[config.mk]
export PLATFORM = ihp-sg13g2
export DESIGN_NAME = instr_fetch
export DESIGN_NICKNAME = d
export VERILOG_FILES = /design/src/rtl/instr_fetch_pkg.sv /design/src/rtl/instr_fetch.sv
export SDC_FILE = /design/constraint.sdc
export NUM_CORES = 1
export LEC_CHECK = 0
export ABC_AREA = 1
export BUFFER_PORTS_ARGS = -buffer_cell sg13g2_buf_2
export CAP_MARGIN = 20
export CORE_AREA = 18 18 184 187
export CTS_BUF_LIST = sg13g2_buf_2
export DETAILED_ROUTE_END_ITERATION = 12
export DIE_AREA = 0 0 202 205
export PLACE_DENSITY_LB_ADDON = 0.3
export RECOVER_POWER = 50
export SYNTH_ARGS = -nofsm -noshare
export SYNTH_HDL_FRONTEND = slang
export SYNTH_SLANG_ARGS = --single-unit
[constraint.sdc]
create_clock -name CLOCK -period 2.54 [get_ports CLOCK]
set_input_delay 0.254 -clock CLOCK [delete_from_list [all_inputs] [get_ports CLOCK]]
set_output_delay 0.254 -clock CLOCK [all_outputs]
set_load 0.01 [all_outputs]
[src/rtl/instr_fetch_pkg.sv]
// Shared constants and types for the instruction-fetch stage.
package instr_fetch_pkg;

    localparam int unsigned PC_WIDTH    = 32;
    localparam int unsigned INSTR_WIDTH = 32;

    localparam logic [INSTR_WIDTH-1:0] HALT_WORD_DEF = 32'hFFFF_FFFF;
    localparam logic [INSTR_WIDTH-1:0] NOP           = 32'h0000_0000;
    localparam logic [PC_WIDTH-1:0]    PC_STEP       = 32'd4;
    localparam logic [PC_WIDTH-1:0]    PC_ALIGN_MASK = 32'hFFFF_FFFC;

    // Fetch controller states
    typedef enum logic [1:0] {
        ST_FETCH = 2'd0,
        ST_VALID = 2'd1,
        ST_HALT  = 2'd2
    } if_state_e;

    // Payload presented to the IF/ID register
    typedef struct packed {
        logic [INSTR_WIDTH-1:0] ins;
        logic [PC_WIDTH-1:0]    pc_plus4;
        logic                   valid;
    } ifid_t;

    // Force a PC onto a word boundary
    function automatic logic [PC_WIDTH-1:0] align_pc(input logic [PC_WIDTH-1:0] pc);
        return pc & PC_ALIGN_MASK;
    endfunction

endpackage : instr_fetch_pkg

[src/rtl/instr_fetch.sv]
// Instruction-fetch stage: owns the PC, issues variable-latency imem
// requests, handles stalls/redirects from ID and stops on the halt word.
module instr_fetch
    import instr_fetch_pkg::*;
#(
    parameter logic [PC_WIDTH-1:0]    RESET_PC  = 32'h0000_0000,
    parameter logic [INSTR_WIDTH-1:0] HALT_WORD = HALT_WORD_DEF
) (
    input  logic                   CLOCK,
    input  logic                   RESET_N,
    input  logic                   StallF,
    input  logic                   redirect,
    input  logic [PC_WIDTH-1:0]    redirect_pc,
    output logic                   imem_req,
    output logic [PC_WIDTH-1:0]    imem_addr,
    input  logic                   imem_ready,
    input  logic [INSTR_WIDTH-1:0] imem_rdata,
    output logic [INSTR_WIDTH-1:0] ins,
    output logic [PC_WIDTH-1:0]    PCPlus4F,
    output logic                   ins_valid,
    output logic                   halted
);

    localparam logic [PC_WIDTH-1:0] RESET_PC_A  = align_pc(RESET_PC);
    localparam logic [PC_WIDTH-1:0] RESET_PC_P4 = RESET_PC_A + PC_STEP;

    if_state_e             state_q, state_d;
    logic [PC_WIDTH-1:0]   pc_q, pc_d;
    logic                  req_q, req_d;
    logic                  redir_pend_q, redir_pend_d;
    logic [PC_WIDTH-1:0]   redir_pc_q, redir_pc_d;
    logic                  halted_q, halted_d;
    ifid_t                 ifid_q, ifid_d;
    logic [PC_WIDTH-1:0]   redirect_pc_a;

    assign redirect_pc_a = align_pc(redirect_pc);

    // State and datapath registers; reset drops any outstanding request
    always_ff @(posedge CLOCK or negedge RESET_N) begin
        if (!RESET_N) begin
            state_q      <= ST_FETCH;
            pc_q         <= RESET_PC_A;
            req_q        <= 1'b0;
            redir_pend_q <= 1'b0;
            redir_pc_q   <= RESET_PC_A;
            halted_q     <= 1'b0;
            ifid_q       <= '{ins: NOP, pc_plus4: RESET_PC_P4, valid: 1'b0};
        end else begin
            state_q      <= state_d;
            pc_q         <= pc_d;
            req_q        <= req_d;
            redir_pend_q <= redir_pend_d;
            redir_pc_q   <= redir_pc_d;
            halted_q     <= halted_d;
            ifid_q       <= ifid_d;
        end
    end

    // Next-state logic; req_q low in FETCH means no request is outstanding
    // yet (first cycle after reset), so imem_ready is ignored there.
    always_comb begin
        state_d      = state_q;
        pc_d         = pc_q;
        req_d        = 1'b0;
        redir_pend_d = redir_pend_q;
        redir_pc_d   = redir_pc_q;
        halted_d     = halted_q;
        ifid_d       = '{ins: NOP, pc_plus4: ifid_q.pc_plus4, valid: 1'b0};

        case (state_q)
            ST_FETCH: begin
                req_d = 1'b1;
                if (req_q && imem_ready) begin
                    if (redirect || redir_pend_q) begin
                        // Wrong-path response: drop it and refetch at the target
                        pc_d         = redirect ? redirect_pc_a : redir_pc_q;
                        redir_pend_d = 1'b0;
                    end else if (imem_rdata == HALT_WORD) begin
                        state_d  = ST_HALT;
                        req_d    = 1'b0;
                        halted_d = 1'b1;
                    end else begin
                        state_d = ST_VALID;
                        req_d   = 1'b0;
                        ifid_d  = '{ins: imem_rdata, pc_plus4: pc_q + PC_STEP, valid: 1'b1};
                    end
                end else if (redirect) begin
                    if (req_q) begin
                        // Keep the outstanding address stable; remember the target
                        redir_pend_d = 1'b1;
                        redir_pc_d   = redirect_pc_a;
                    end else begin
                        pc_d = redirect_pc_a;
                    end
                end
            end

            ST_VALID: begin
                if (redirect) begin
                    pc_d    = redirect_pc_a;
                    state_d = ST_FETCH;
                    req_d   = 1'b1;
                end else if (StallF) begin
                    ifid_d = ifid_q;
                end else begin
                    pc_d    = ifid_q.pc_plus4;
                    state_d = ST_FETCH;
                    req_d   = 1'b1;
                end
            end

            ST_HALT: begin
                if (redirect) begin
                    halted_d = 1'b0;
                    pc_d     = redirect_pc_a;
                    state_d  = ST_FETCH;
                    req_d    = 1'b1;
                end
            end

            default: begin
                state_d = ST_FETCH;
            end
        endcase
    end

    assign imem_req  = req_q;
    assign imem_addr = pc_q;
    assign ins       = ifid_q.ins;
    assign PCPlus4F  = ifid_q.pc_plus4;
    assign ins_valid = ifid_q.valid;
    assign halted    = halted_q;

endmodule : instr_fetch

After elaboration in Yosys (flattened, before gate mapping)
Cells that the tools add are included.

operators by class
  add/sub/neg operators = 1
  equal/unequal tests = 12
  muxes and demuxes = 37
  bitwise gates (word level) = 4
  reductions and logical operators = 13

operator list
  kind                                                    number
  2-to-1 mux 65 bit                                       5
  2-to-1 mux 32 bit                                       8
  case mux 65 bit (2 select lines)                        1
  case mux 32 bit (3 select lines)                        1
  adder 32 x 3 -> 32 bit (second input constant)          1
  equality test 32 bit (second input constant)            1
  2-to-1 mux 1 bit                                        13
  2-to-1 mux 2 bit                                        6
  inequality test 3 bit (second input constant)           4
  AND reduction 4 bit                                     3
  AND reduction 5 bit                                     2
  inequality test 2 bit (second input constant)           4
  case mux 2 bit (3 select lines)                         1
  AND reduction 6 bit                                     1
  nonzero test 2 bit                                      3
  NOT 1 bit                                               4
  case mux 1 bit (3 select lines)                         1
  nonzero test 3 bit                                      1
  equality test 2 x 1 -> 1 bit (second input constant)    1
  equality test 2 bit (second input constant)             1
  logical NOT 2 bit                                       1
  inequality test 2 x 1 -> 1 bit (second input constant)  1
  case mux 1 bit (2 select lines)                         1
  logical AND 1 bit                                       1
  logical OR 1 bit                                        1

storage, ports and cells
  flip-flop bits (word level) = 132
  input bits = 69
  output and inout bits = 99

Longest topological paths before layout
Gate-level depths: netlist (run 1).

  depth in word-level cells = 5
  depth in mapped cells = 14

Worst setup path after synthesis (run 1)
Ideal clock, no wire load.

  path type = flip-flop to flip-flop
  start = register pc_q[3], in the netlist imem_addr[3]
  end = register ifid_q, in the netlist PCPlus4F[30]
  library setup time = 117 ps
  arrival = 1978 ps
  data required time = 2423 ps
  slack = 444 ps
  stages on the path, launching flop included = 15
  buffers on the path = 0
  clock period less this slack = 2096 ps
  path through = dfrbpq_1 nand2_2 nor3_2 nand4_1 nor3_2 nand4_1 nor3_2 nand4_1 nor3_2 nand3_1 nor3_2 nand2_2 nand2_1 nand3_1 nand2_1

on the way
  cells in the longest elaborated chain, start to end = 5

RTL lines
  element                           line               RTL
  start: declaration                instr_fetch.sv:28  logic [PC_WIDTH-1:0] pc_q, pc_d;
  start signal: assignment          instr_fetch.sv:50  pc_q <= pc_d;
  adder 32 x 3 -> 32 bit            instr_fetch.sv:85  ifid_d = '{ins: imem_rdata, pc_plus4: pc_q + PC_STEP, valid: 1'b1};
  2-to-1 mux 65 bit                 instr_fetch.sv:78  end else if (imem_rdata == HALT_WORD) begin
  2-to-1 mux 65 bit                 instr_fetch.sv:74  if (redirect || redir_pend_q) begin
  2-to-1 mux 65 bit                 instr_fetch.sv:73  if (req_q && imem_ready) begin
  case mux 65 bit (2 select lines)  instr_fetch.sv:70  case (state_q)
  end signal: assignment            instr_fetch.sv:47  ifid_q <= '{ins: NOP, pc_plus4: RESET_PC_P4, valid: 1'b0};
  end signal: assignment            instr_fetch.sv:55  ifid_q <= ifid_d;
  end: declaration                  instr_fetch.sv:33  ifid_t ifid_q, ifid_d;

Every way passes these cells. The select of a mux whose other input is x is not followed.
A chain may end at the register's enable or synchronous reset.

Final worst setup path (run 1)
  start = register pc_q[3], in the netlist imem_addr[3]
  end = register ifid_q, in the netlist PCPlus4F[29]

The elaborated chain is that of the path after synthesis.

==> run_results.csv, run 1 <==
group,metric,value,unit
floorplanning,core_area,27500,µm²
cells_and_area,area_growth,28.6,%
synthesis,yosysSeqAreaShare,0.583,
synthesis,yosys.area_share.simple,0.144,
timing,period_share,0.915,
routing,drt_first_pass_iters,4,
clocking,path_clk_slew,0.06,ns
synthesis,muxShareOfSynthArea,0.00491,
timing,fin_worst_skew,0.0249,ns
run,max_cap_violations,0,
outcome,violations,"max-fanout violations",
synthesis,synth_ff_type,"dfrbpq_1",
cells_and_area,diodes,0,
setup_path,critPathRequiredTime,2.83,ns
cells_and_area,final_area,14300,µm²
global_routing,grt-ovfl-total,0,
synthesis,avgSynthCellArea,15.8,µm²
clocking,cts_buffers,49,
clocking,htree_num_levels,5,
place,portBuffers,165,
setup_path,end_kind,"register",
global_routing,grt_pass1_wl,38400,µm
floorplanning,die_x,202,µm
place,place.gp.congestion,0.565,
clocking,cts_sinks,132,
outcome,status,"finished with violations",
routing,drc,0,
synthesis,netlist_area,11100,µm²
timing,hold_violations,0,
routing,drt_iter0_markers,327,
timing,setup_viol,0,
routing,vias_per_cell,5.66,
clocking,clk_path_buf_depth,3,
routing,totalWireLength,26500,µm
timing,max_freq,430,MHz
routing,drtAntennaViolNets,0,
synthesis,syn_inst,704,
routing,wl_per_cell,25.9,µm
setup_path,cp_max_fo,4,
pwr,power.leakage,905,nW
synthesis,ys_top_cells_by_area,"dfrbpq_1, o21ai_1, nand2_1",
cells_and_area,n_fill_cell,1598,
synthesis,synth_most_common_cell,"o21ai_1",
floorplanning,start_util,0.403,
timing,maxSlewViolCount,0,
clocking,cts_repair_resize_count,0,
synthesis,synth_compound_area_frac,0.169,
synthesis,ys_top_cells_by_count,"o21ai_1, nand2_1, dfrbpq_1, inv_1, buf_1",
place,post-dp-hpwl,19300,µm
clocking,cts_tree,"built",
global_routing,grt_pass1_vias,5729,
cells_and_area,nNetsFinal,1090,
global_routing,grt_max_degree,17,
timing,slew_headroom,0.833,
global_routing,grt_use_total,0.0809,
timing,worstMarginPinSlew,0.419,ns
routing,wl_metal4,558,µm
timing,post-route-min-period,2.32,ns
hold_path,min_path_type,"in2reg",
setup_path,worst_setup_path_start_kind,"register",
timing,drv_fanout,1,
setup_path,crit_type,"reg2reg",
routing,wl_metal2,13500,µm
pwr,ir_drop,0.0122,V
synthesis,synth_area_leader_cell,"dfrbpq_1",
floorplanning,io_pins,168,
routing,metal3_wirelength,12400,µm
routing,vias,5787,
synthesis,yosysTopAreaCellShare,0.583,
floorplanning,num_rows,44,
timing,whs,0.0522,ns
cells_and_area,seq_area,6470,µm²
synthesis,yosysWarnings,1,
setup_path,crit_arrival,2.62,ns
pwr,power_density,462,nW/µm²
synthesis,syn_nets,773,
cells_and_area,multi_input_area,3650,µm²
clocking,cts_root_buf,"buf_2",
place,placed_area,12800,µm²
timing,setup_tns,0,ns
floorplanning,dieArea,41400,µm²
place,dp.cells,905,
synthesis,synth_seq_cells,132,
floorplanning,die_h,205,µm
synthesis,synth_xor_area_frac,0.0105,
cells_and_area,final_util,0.518,
floorplanning,nWellTaps,0,
synthesis,synth_comb_area_leader,"compound AO/OA/AOI/OAI gates",
cells_and_area,drive_above_1_share,0.179,
routing,top_layer,"Metal5",
clocking,clkLatencyLatePin,0.44,ns
cells_and_area,final_cells,1023,
synthesis,synth_cell_types,23,
global_routing,grt_antenna_before_repair,0,
cell usage in the layout (no fill, tap or decap), drive strengths merged:
cell type,netlist,layout
a21o,2,2
a21oi,23,23
a221oi,1,1
a22oi,31,31
buf,38,291
dfrbpq,132,132
dlygate4sd3,0,62
inv,126,130
mux2,3,3
nand2,138,138
nand2b,3,3
nand3,19,19
nand4,10,10
nor2,14,14
nor2b,1,1
nor3,9,9
nor4,4,4
o21ai,142,142
xnor2,8,8
worst max-delay path: stages, from the launching register on:
cell and delay [ns]:
dfrbpq_1 0.22, nand2_2 0.08, nor3_2 0.15, nand4_1 0.15, buf_2 0.12, nor3_2 0.14, nand4_1 0.18, nor3_2 0.17
nand4_1 0.24, nor3_2 0.13, nand3_1 0.11, buf_4 0.11, nor3_2 0.16, inv_1 0.06, nand2_1 0.04, nand3_1 0.07
o21ai_1 0.04
path summary, 6_finish.rpt:
check                           startpoint  depth (start not counted)        endpoint  slack (ns)
max                           imem_addr[3]                         16    PCPlus4F[29]        0.22
min                        redirect_pc[24]                          3  redir_pc_q[24]        0.05
max reg2reg                   imem_addr[3]                         16    PCPlus4F[29]        0.22
max in group asynchronous          RESET_N                          4     PCPlus4F[2]        1.62
min in group asynchronous          RESET_N                          2    PCPlus4F[21]        0.32
min reg2reg                  redir_pc_q[6]                          2   redir_pc_q[6]        0.29
metrics by stage:
step	setup WS (ns)	power, mW
floorplan	0.444	4.93
global placement	0.222	5.69
detailed placement	0.136	5.71
CTS	0.119	6.62
global route	-0.0532	6.96
finish	0.215	6.59
cells by family (layout without fill, tap and decap cells):
group           Yosys count  count (layout)
flops                   132             132
buf+inv                 164             483
simple gates            198             198
mux                       3               3
compound gates          199             199
xor+xnor                  8               8
cell type report:
| class | count | share of cell area |
|---|---|---|
| flip-flops and latches | 132 | 0.453 |
| multi-input cells | 408 | 0.256 |
| inverters | 126 | 0.0482 |
| repair buffers | 304 | 0.210 |
| clock inverters | 4 | 0.00153 |
| clock buffers | 49 | 0.0312 |
per-layer routing:
layer   up-vias  GRT usage
Metal1     3028          -
Metal4        2          0
Metal5        -          0
Metal2     2659      0.185
Metal3       98      0.143
what timing repair did:
action | in CTS | in global routing
hold buffers | 22 | 40
setup buffers | 0 | 3
endpoints found under the setup margin | 0 | 6
hold endpoints to repair | 22 | 40
state kept, by name, summed over array words and instances (netlist names):
| register | count |
|---|---|
| PCPlus4F | 32 |
| halted | 1 |
| imem_addr | 32 |
| imem_req | 1 |
| ins | 32 |
| ins_valid | 1 |
| redir_pc_q | 30 |
| redir_pend_q | 1 |
| state_q | 2 |
report_power, final:
part           switching, mW  internal, mW
sequential             0.341          3.80
combinational          0.901         0.651
clock                  0.519         0.383
No activity file was read; power rests on OpenSTA's default activity.
==> inputs of run 2 (changes only) <==
Settings changed: CORE_AREA 18 18 184 187 to 18 18 162 165, CTS_CLUSTER_DIAMETER set to 80, DIE_AREA 0 0 202 205 to 0 0 180 183, PLACE_DENSITY set to 0.82, PLACE_DENSITY_LB_ADDON 0.3 to unset.
==> run 2 against run 1 <==
First-iteration DRC count rose by 46%. Critical path depth did not move. The run still ends with max-fanout violations unresolved. Routed wire length is 0.73% higher. Count of clock-buffer cells in the layout did not move. Via count grew 3.9%. Highest routed layer unchanged. Cell count stayed put. Clock power increased by 0.6%. Critical endpoint is now PCPlus4F[31]. Utilization grew 17 points. Die area decreased by 20%. Sequential share of layout area grew 0.31 points. Hold slack improved by 0.0017 ns. Design area down 0.67%.
==> run_results.csv, run 2 (synthesis gave the netlist of run 1 again) <==
group,metric,value,unit
pwr,p_int,4.78,mW
global_routing,grt_max_degree,17,
cells_and_area,final_cell_mix,"buf_1, o21ai_1, nand2_1",
timing,post-route-min-period,2.25,ns
routing,drtAntennaViolNets,0,
run,max_cap_violations,0,
cells_and_area,multi_input_area,3650,µm²
clocking,path_clk_slew,0.05,ns
floorplanning,core_area,20600,µm²
timing,hold_violations,0,
pwr,p_clk_frac,0.138,
outcome,status,"finished with violations",
clocking,cts_repair_resize_count,0,
pwr,power.leakage,482,nW
cells_and_area,seq_area,6470,µm²
timing,rsz0062_at_grt,"false",
clocking,htree_num_levels,5,
timing,drv_fanout,1,
pwr,p_seq_frac,0.628,
hold_path,worstHoldEndpoint,"ins[30]",
routing,drt_first_pass_iters,5,
cells_and_area,area_growth,27.7,%
timing,fin_worst_skew,0.0279,ns
floorplanning,dieArea,32900,µm²
setup_path,r2r-start,"imem_addr[3]",
floorplanning,io_pins,168,
setup_path,cp_num_buf_inv,2,
setup_path,slowest_delay,0.22,ns
pwr,power_density,463,nW/µm²
global_routing,grt_use_total,0.0993,
hold_path,min_path_type,"in2reg",
setup_path,crit_slowest_cell,"dfrbpq_1",
setup_path,r2r_end,"PCPlus4F[31]",
floorplanning,die_h,183,µm
setup_path,cp_max_fo,4,
place,post-dp-hpwl,18800,µm
floorplanning,num_rows,38,
pwr,power.switching,1.79,mW
cells_and_area,nNetsFinal,1090,
place,portBuffers,165,
clocking,clkLatencyLatePin,0.42,ns
routing,totalWireLength,26700,µm
hold_path,hold_depth,3,
routing,drc,0,
timing,setup_tns,0,ns
setup_path,crit_type,"reg2reg",
setup_path,critical_path.cell_chain,"nand2_2 -> nor3_2 -> nand4_1 -> nor3_2 -> nand4_1 -> buf_2 -> nor3_2 -> nand4_1 -> nor3_2 -> nand3_1 -> buf_4 -> nor3_2 -> nand2_2 -> nand2_1 -> nand3_1 -> nand2_1",
place,placed_area,12800,µm²
place,place.gp.congestion,0.566,
pwr,ir_drop,0.00634,V
cells_and_area,drive_above_1_share,0.137,
pwr,combPwrFrac,0.234,
timing,maxSlewViolCount,0,
cells_and_area,final_common_cell,"buf_1",
routing,wl_per_cell,26.1,µm
clocking,clk_path_buf_depth,3,
floorplanning,die_x,180,µm
setup_path,r2r_cells,16,
timing,slew_headroom,0.862,
setup_path,r2r_setup_slack,0.29,ns
routing,vias_per_cell,5.88,
pwr,p_sw_frac,0.273,
timing,setup_viol,0,
clocking,cts_sinks,132,
outcome,violations,"max-fanout violations",
timing,max_freq,445,MHz
clocking,cts_tree,"built",
routing,drt_iter0_markers,479,
hold_path,hp-start,"imem_rdata[30]",
clocking,cts_buffers,49,
setup_path,worst_setup_path_start_kind,"register",
setup_path,crit_arrival,2.54,ns
timing,worstMarginPinSlew,0.347,ns
setup_path,critical_path.most_common_cell,"nor3_2",
cells_and_area,diodes,0,
global_routing,grt_pass1_vias,5681,
timing,period_share,0.884,
cells_and_area,final_area,14200,µm²
routing,vias,6012,
cells_and_area,n_fill_cell,1030,
setup_path,critPathRequiredTime,2.83,ns
global_routing,grt_antenna_before_repair,0,
floorplanning,start_util,0.538,
global_routing,grt-ovfl-total,0,
floorplanning,nWellTaps,0,
setup_path,cp_top_family,"simple AND/OR/NAND/NOR gates",
global_routing,grt_pass1_wl,37800,µm
setup_path,end_kind,"register",
clocking,cts_root_buf,"buf_2",
## run 2: cell type report
cell class / instances / share of cell area
Sequential cell: 132 / 0.456
Multi-Input combinational cell: 408 / 0.257
Timing Repair Buffer: 304 / 0.205
Inverter: 126 / 0.0485
Clock buffer: 49 / 0.0314
Clock inverter: 4 / 0.00154
## run 2: how the worst max path moves through the flow
| stage | depth (start not counted) | slack (ns) | from | end |
|---|---|---|---|---|
| after floorplan | 14 | 0.44 | imem_addr[3] | PCPlus4F[30] |
| after global placement | 14 | 0.20 | imem_addr[3] | PCPlus4F[30] |
| after detailed placement | 14 | 0.13 | imem_addr[3] | PCPlus4F[30] |
| after CTS | 14 | 0.12 | imem_addr[3] | PCPlus4F[31] |
| after global routing | 16 | 0.03 | imem_addr[3] | PCPlus4F[31] |
| final | 16 | 0.29 | imem_addr[3] | PCPlus4F[31] |
## run 2: repair_timing
item	in CTS	in global routing
setup endpoints to repair	0	7
hold buffers	8	52
hold endpoints to repair	8	52
setup buffers	0	5
## run 2: stage by stage
step                      power [mW]  instances  hold WS, ns  utilization  setup slack [ns]
after floorplan                 4.93        704        0.268            -             0.444
after global placement          5.65        905        0.277        0.623             0.202
after detailed placement        5.70        905        0.280        0.623             0.131
after CTS                       6.58        966      0.00197        0.652             0.122
after global routing            6.89       1023      0.00437        0.687            0.0294
final                           6.57       1023       0.0539        0.687             0.293
## run 2: power by group through the flow
stage / logic [mW] / clock network (mW) / registers [mW]
floorplan: 0.737 / 0 / 4.19
global placement: 1.50 / 0 / 4.15
detailed placement: 1.53 / 0 / 4.17
CTS: 1.55 / 0.902 / 4.13
global route: 1.70 / 1.00 / 4.19
finish: 1.53 / 0.908 / 4.12
## run 2: worst reg2reg max path: cells and delay by family, from the launching register on
family,cells,stage delay [ns]
AND/OR/NAND/NOR,14,1.70
buffers and inverters,2,0.21
flip-flops,1,0.22
## run 2: per-layer routing
metal / up-vias / routed length (µm) / part of all wire / GRT usage
Metal3: 181 / 11500 / 0.43 / 0.162
Metal1: 3026 / - / - / -
Metal2: 2803 / 14200 / 0.53 / 0.245
Metal4: 2 / 1030 / 0.039 / 0.000275
Metal5: - / 7 / 0.00026 / 0
==> inputs of run 3 (changes only) <==
Settings changed: CORE_AREA 18 18 162 165 to 18 18 220 123, DIE_AREA 0 0 180 183 to 0 0 238 141, PLACE_DENSITY 0.82 to 0.83.
==> run 3 against run 2 <==
The flow still finishes with violations (max-fanout violations). Total power rose by 0.75%. Hold slack got worse by 0.023 ns. Largest cell class unchanged. Critical endpoint is now PCPlus4F[28]. Combinational power barely moved. Critical path depth did not move.
==> run_results.csv, run 3 (synthesis gave the netlist of run 1 again) <==
group,metric,value,unit
cells_and_area,seq_area,6470,µm²
setup_path,crit_slowest_cell,"dfrbpq_1",
global_routing,grt_antenna_before_repair,0,
floorplanning,core_area,20600,µm²
hold_path,hp-start,"imem_rdata[6]",
timing,fin_worst_skew,0.0233,ns
setup_path,critPathRequiredTime,2.84,ns
setup_path,crit_type,"reg2reg",
clocking,path_clk_slew,0.07,ns
cells_and_area,multi_input_area,3650,µm²
routing,drtAntennaViolNets,0,
floorplanning,num_rows,27,
cells_and_area,drive_above_1_share,0.179,
routing,wl_per_cell,26.4,µm
setup_path,r2r_cells,16,
timing,drv_fanout,1,
clocking,cts_repair_resize_count,0,
global_routing,grt_max_degree,17,
setup_path,critical_path.most_common_cell,"nor3_2",
cells_and_area,final_cells,1000,
timing,maxSlewViolCount,0,
global_routing,grt_pass1_wl,39100,µm
routing,drt_first_pass_iters,5,
hold_path,min_path_type,"in2reg",
floorplanning,dieArea,33600,µm²
cells_and_area,area_growth,24.7,%
clocking,htree_num_levels,5,
outcome,violations,"max-fanout violations",
setup_path,critical_path.cell_chain,"nand2_2 -> nor3_2 -> nand4_1 -> nor3_2 -> nand4_1 -> buf_2 -> nor3_2 -> nand4_1 -> buf_4 -> nor3_2 -> nand3_1 -> buf_2 -> nor2_2 -> nand2_2 -> xnor2_1 -> a21oi_1",
pwr,power,6.62,mW
cells_and_area,nNetsFinal,1067,
clocking,cts_tree,"built",
floorplanning,io_pins,168,
timing,layout_setup_ws,0.238,ns
place,post-dp-hpwl,20200,µm
setup_path,cp_max_fo,4,
place,dp_slack,0.0470,ns
cells_and_area,final_cell_mix,"buf_2, o21ai_1, nand2_1",
place,portBuffers,165,
global_routing,grt_pass1_vias,5907,
outcome,status,"finished with violations",
global_routing,grt-ovfl-total,0,
floorplanning,die_h,141,µm
cells_and_area,final_common_cell,"buf_2",
pwr,ir_drop,0.00930,V
clocking,clk_path_buf_depth,3,
pwr,power.leakage,502,nW
routing,drc,0,
timing,worstMarginPinSlew,0.429,ns
timing,post-route-min-period,2.30,ns
routing,vias,5918,
timing,hold_violations,0,
timing,period_share,0.906,
floorplanning,start_util,0.539,
clocking,cts_buffers,49,
floorplanning,die_x,238,µm
timing,setup_viol,0,
timing,setup_tns,0,ns
clocking,cts_root_buf,"buf_2",
setup_path,crit_arrival,2.60,ns
setup_path,slowest_delay,0.23,ns
pwr,power_density,478,nW/µm²
setup_path,end_kind,"register",
cells_and_area,n_fill_cell,1029,
floorplanning,nWellTaps,0,
run,max_cap_violations,0,
setup_path,crit_start,"imem_addr[3]",
clocking,clkLatencyLatePin,0.42,ns
place,dp.cells,907,
global_routing,grt_use_total,0.0992,
timing,rsz0062_at_grt,"false",
clocking,cts_sinks,132,
place,place.gp.congestion,0.526,
hold_path,hold_depth,3,
routing,totalWireLength,26400,µm
timing,slew_headroom,0.829,
timing,max_freq,434,MHz
setup_path,worst_setup_path_start_kind,"register",
cells_and_area,diodes,0,
setup_path,r2r-start,"imem_addr[3]",
routing,drt_iter0_markers,402,
routing,vias_per_cell,5.92,
-- run 3: changes by cell type in the layout (fill, tap and decap cells not counted) --
cell / before / now
buf_2: 128 / 167
buf_1: 164 / 128
dlygate4sd3_1: 60 / 34
-- run 3: power breakdown --
group / switching (mW) / total, mW / internal [mW]
registers: 0.359 / 4.16 / 3.80
logic: 0.935 / 1.56 / 0.627
clock network: 0.512 / 0.895 / 0.382
-- run 3: routing by layer --
layer / wire, µm / track usage / up-vias
Metal3: 12700 / 0.177 / 170
Metal2: 12700 / 0.225 / 2768
Metal1: - / - / 2974
Metal5: 16 / 0 / -
Metal4: 937 / 0 / 6
-- run 3: critical path: cells and delay by family (launching register included) --
family / cells / cell delay [ns]
buf+inv: 3 / 0.35
compound gates: 1 / 0.08
simple gates: 11 / 1.43
xor+xnor: 1 / 0.10
flops: 1 / 0.23
-- run 3: path summary, 6_finish.rpt --
| kind | endpoint | slack, ns |
|---|---|---|
| max in group asynchronous | PCPlus4F[16] | 1.59 |
| setup / recovery | PCPlus4F[28] | 0.24 |
| min in group asynchronous | PCPlus4F[25] | 0.20 |
| hold / removal | ins[6] | 0.03 |
| setup reg to reg | PCPlus4F[28] | 0.24 |
| hold reg to reg | redir_pc_q[27] | 0.30 |
-- run 3: final cells by class --
cell class | count | share of cell area
repair buffers | 281 | 0.186
clock inverters | 4 | 0.00157
multi-input cells | 408 | 0.263
clock buffers | 49 | 0.0321
flip-flops and latches | 132 | 0.467
inverters | 126 | 0.0497
-- run 3: through the flow --
step / cell area, µm² / hold slack [ns] / util
2_1_floorplan: 11100 / 0.268 / -
3_3_place_gp: 12800 / 0.278 / 0.625
3_5_place_dp: 12800 / 0.283 / 0.625
4_1_cts: 13300 / 0.0101 / 0.648
5_1_grt: 13800 / 0.000973 / 0.672
6_report: 13800 / 0.0307 / 0.672
-- run 3: repair_timing --
item,CTS,global route
hold buffers,0,34
pin swaps,1,3
setup buffers,2,4
setup endpoints to repair,1,11
endpoints found under the hold margin,0,34
